**config.mk**
```make
export PLATFORM = asap7
export DESIGN_NAME = aes_round_ctrl
export DESIGN_NICKNAME = d
export VERILOG_FILES = /design/src/rtl/aes_round_ctrl.sv
export SDC_FILE = /design/constraint.sdc
export NUM_CORES = 1
export LEC_CHECK = 0
export ABC_AREA = 1
export BUFFER_PORTS_ARGS = -buffer_cell BUFx4_ASAP7_75t_R
export CORE_MARGIN = 3
export CORE_UTILIZATION = 45
export CORNER = BC
export CTS_BUF_LIST = BUFx8_ASAP7_75t_R
export DETAILED_ROUTE_END_ITERATION = 10
export PLACE_DENSITY_LB_ADDON = 0.12
export RECOVER_POWER = 50
export SYNTH_ARGS = -nofsm -noshare
export SYNTH_HDL_FRONTEND = slang
export SYNTH_SLANG_ARGS = --single-unit
```
**constraint.sdc**
```tcl
# times in ps, capacitances in fF
create_clock -name clk -period 230 [get_ports clk]
set_clock_uncertainty 20 [all_clocks]
set_input_delay 23 -clock clk [delete_from_list [all_inputs] [get_ports clk]]
set_output_delay 23 -clock clk [all_outputs]
set_load 2 [all_outputs]
```
**src/rtl/aes_round_ctrl.sv**
```systemverilog
`default_nettype none
// ============================================================================
// Module   : aes_round_ctrl
// Brief    : Iterative AES encryption round sequencer with key fetch handshake.
// Revision : 1.0
// ============================================================================
module aes_round_ctrl #(
  parameter int NR              = 10,
  parameter bit BYPASS_MIX_LAST = 1'b1
) (
  input  logic         clk,
  input  logic         rst_n,
  input  logic         in_valid,
  output logic         in_ready,
  input  logic [127:0] plaintext,
  output logic         rk_req,
  output logic [3:0]   rk_round,
  input  logic         rk_valid,
  input  logic [127:0] round_key,
  output logic [127:0] dp_state,
  output logic         dp_last,
  input  logic [127:0] dp_result,
  output logic         out_valid,
  input  logic         out_ready,
  output logic [127:0] ciphertext,
  output logic         busy
);

  localparam logic [3:0] c_nr = 4'(NR);

  typedef enum logic [1:0] {
    S_IDLE  = 2'd0,
    S_KEY0  = 2'd1,
    S_ROUND = 2'd2,
    S_DONE  = 2'd3
  } state_t;

  state_t       r_fsm;
  state_t       w_fsm_nxt;
  logic [3:0]   r_rnd;
  logic [3:0]   w_rnd_nxt;
  logic [127:0] r_st;
  logic [127:0] w_st_nxt;

  always_ff @(posedge clk or negedge rst_n) begin
    if (!rst_n) begin
      r_fsm <= S_IDLE;
      r_rnd <= 4'd0;
      r_st  <= '0;
    end else begin
      r_fsm <= w_fsm_nxt;
      r_rnd <= w_rnd_nxt;
      r_st  <= w_st_nxt;
    end
  end

  // Outputs depend only on registered state, never on in_valid/out_ready.
  always_comb begin
    w_fsm_nxt = r_fsm;
    w_rnd_nxt = r_rnd;
    w_st_nxt  = r_st;
    in_ready  = 1'b0;
    rk_req    = 1'b0;
    rk_round  = 4'd0;
    dp_last   = 1'b0;
    out_valid = 1'b0;
    unique case (r_fsm)
      S_IDLE: begin
        in_ready = 1'b1;
        if (in_valid) begin
          w_st_nxt  = plaintext;
          w_rnd_nxt = 4'd0;
          w_fsm_nxt = S_KEY0;
        end
      end
      S_KEY0: begin
        rk_req = 1'b1;
        if (rk_valid) begin
          w_st_nxt  = r_st ^ round_key;
          w_rnd_nxt = 4'd1;
          w_fsm_nxt = S_ROUND;
        end
      end
      S_ROUND: begin
        rk_req   = 1'b1;
        rk_round = r_rnd;
        dp_last  = BYPASS_MIX_LAST && (r_rnd == c_nr);
        if (rk_valid) begin
          w_st_nxt = dp_result ^ round_key;
          // Counter saturates at NR; the final round exits instead of counting.
          if (r_rnd == c_nr) begin
            w_fsm_nxt = S_DONE;
          end else begin
            w_rnd_nxt = r_rnd + 4'd1;
          end
        end
      end
      S_DONE: begin
        out_valid = 1'b1;
        if (out_ready) begin
          w_fsm_nxt = S_IDLE;
          w_rnd_nxt = 4'd0;
        end
      end
      default: begin
        w_fsm_nxt = S_IDLE;
      end
    endcase
  end

  assign dp_state   = r_st;
  assign ciphertext = r_st;
  assign busy       = (r_fsm != S_IDLE);

endmodule
`default_nettype wire
```
==> out/results.ini <==
[sta]
tightest_slew_ps=188
min_period_over_period_pct=105
drv_slew=0
hold_viol_final=0
setup_slack_ps=-12.1
setup_viol=108
rsz0062_at_grt=yes
fmax_mhz=4130
fin_crit_ps=242
max-slew-margin-rel_pct=41.2
whs_ps=0.481

[hold_path]
worstHoldPathCells=6
min_path_type=in2reg
hold_end=ciphertext[1]
hp-start=round_key[1]

[die]
fp.dieArea_sq_um=812
start_util_pct=45.9
rows=82
die_w_um=28.5
die_y_um=28.5
top_level_ports=654
coreArea_sq_um=496

[worst_setup_path]
startpoint_type=register
end_kind=register
reg2reg_from=r_fsm[1]
path_cells=BUFx3 -> BUFx6f -> NOR2x2 -> OAI21x1 -> NAND2x2 -> BUFx12f -> BUFx12f -> BUFx12f -> AND2x2 -> AOI21x1
cpPeakStageDelay_ps=49
worstPathArrival_ps=259
r2r_slack_ps=-12
path_class=reg2reg
crit_path_frequent_cell=BUFx12f
cpMaxStageDelayCell=DFFASRHQNx1
reg2reg_to=ciphertext[54]
cp.required_ps=247
crit_path_max_fanout=7
r2r_cells=10

[layout]
num_antenna_cells=0
post-route-util_pct=78.1
syn_to_final_growth_pct=70.4
nNetsFinal=4181
layout-drive-gt1-share_pct=51.5
nFillCells=2120

[clock_tree]
clockBufferDepth=2
insertion_delay_ps=53
cts_buffers=17
cts.sinks=134
clkSlewWorstSetupHoldPaths_ps=12
htreeDepth=4
cts-root-buf=BUFx8
cts_tree=done

[routing]
wl_mm=10.1
post-route-drc-count=0
wl_per_cell_um=2.54
drt_iter0_markers=289
drt-pass1-iter-count=4
via_count=26100
antenna_left=0
vias_per_cell=6.58

[pwr]
p_per_area_nw_per_um2=40700
ir_worst_vdd_uv=20600
p_leak_nw=227

[place]
detailedPlacementHpwl_mm=7.00
gp_congestion=0.593
port_buffers=653

[global_routing]
grt_max_degree=47
gr-total-overflow=0
grt_pass1_vias=22400
grt_pass1_wl_mm=12.9
grt_use_total_pct=12.9

[synth]
ys_seq_area_share_pct=22.3
synth_largest_area_cell=AOI21x1
synth.area.top_cells=AOI21x1 (26%), DFFASRHQNx1 (22%), NAND2x1 (15%)
synth_top_cell_area_share_pct=26.2
synth_area_sq_um=228
yosys_warnings=1
synthCells=2109
synthArstFlopShare_pct=100
synthDistinctLibCells=24
synth-seq-cells=134
ys.flop_type=DFFASRHQNx1
syn_area_per_cell_sq_um=0.108

[job]
max_cap_viol_count=0

[outcome]
outcome=complete, but fails checks
violations=setup timing

## report_power, final
group          internal, mW  total (mW)  switching [mW]  leakage, nW
Clock                 0.494       0.851           0.356         3.94
Combinational          5.73        12.8            7.05          207
Sequential             1.66        2.17           0.509         16.0
## metal layers
layer	up-vias	global-route usage [%]	routed length [um]
M6	0	0	0
M3	2253	24.3	4720
M5	2	6.99	879
M2	13700	24.5	2890
M4	471	7.90	1600
M1	9706	-	-
M7	-	0	0
## critical path: cells and delay by family, from the launching register on
kind | cells | cell delay [ps]
buffers and inverters | 5 | 85
DFF | 1 | 49
and+or+nand+nor | 3 | 38
AOI/OAI and AO/OA | 2 | 22
## logic make-up (layout without fill, tap and decap cells)
logic type / count (synthesis) / after routing / synth area share (%)
xor gates and xnor gates: 1 / 1 / 0.0705
buffers and inverters: 652 / 2214 / 16.6
and+or+nand+nor: 536 / 536 / 20.8
AOI/OAI and AO/OA: 785 / 785 / 40.2
DFF: 134 / 134 / 22.3
other: 1 / 134 / 0.0192
## how the worst max path moves through the flow
stage | cells past startpoint | end | start | slack [ps]
finish | 10 | ciphertext[54] | r_fsm[1] | -12
global route | 10 | ciphertext[46] | r_fsm[1] | -17
CTS | 9 | ciphertext[30] | r_fsm[1] | -6
detailed placement | 8 | ciphertext[28] | r_fsm[1] | 2
global placement | 9 | ciphertext[36] | r_fsm[0] | 6
floorplan | 6 | ciphertext[76] | r_fsm[1] | 16
## cells in the final DEF, fill, tap and decap left out, types with 6 or more instances in the layout
cell and count:
OAI21x1 269, AND2x4 42, DFFASRHQNx1 134, BUFx4 646
NOR2x2 6, AOI21x1 512, NAND2x1 390, TIEHIx1 134
BUFx3 50, BUFx8 25, AND2x2 87, BUFx2 987
INVx1 395, BUFx12f 40, BUFx4f 9, BUFx6f 49
## stage by stage
stage | cells | setup slack (ps) | TNS [ps] | area, sq um | power [mW]
CTS | 3536 | -5.96 | -173 | 347 | 14.5
global route | 3968 | -17.2 | -1176 | 388 | 16.3
detailed placement | 2902 | 2.15 | 0 | 297 | 13.3
global placement | 2902 | 6.07 | 0 | 297 | 13.2
finish | 3968 | -12.1 | -523 | 388 | 15.8
floorplan | 2242 | 15.9 | 0 | 233 | 10.5
## flip-flops by register name, indices dropped and copies added (netlist names)
signal      count
ciphertext    128
r_rnd           4
r_fsm           2
## final cells by class
type                    count  area, sq um  share of cell area (%)
multi-input cells        1322          142                    36.6
clock buffers              25         4.37                    1.13
repair buffers           1786          162                    41.8
clock inverters             6        0.292                  0.0752
repair inverters            1       0.0875                  0.0226
flip-flops and latches    134         50.8                    13.1
tie cells                 134         5.86                    1.51
well taps                 164         4.78                    1.23
inverters                 396         17.5                    4.52
## synth_stat cells, types with 2 or more instances
library cell  instances
AOI21x1             512
NAND2x2               3
BUFx2               189
AO21x1                2
AND3x1                2
INVx1               392
OAI21x1             269
NAND2x1             391
NOR2x2                2
DFFASRHQNx1         134
BUFx4f               13
NOR2x1                7
INVx2                 3
BUFx6f                5
BUFx3                48
AND2x2              129
## repair_timing
action                                  in CTS  in global routing
hold buffers                               590                390
cloned                                       0                 20
resized for setup                           28                153
setup buffers                               14                 22
pin swaps                                    8                 65
endpoints found under the setup margin      22                133
endpoints found under the hold margin      177                128
No activity file was read; power rests on OpenSTA's default activity.
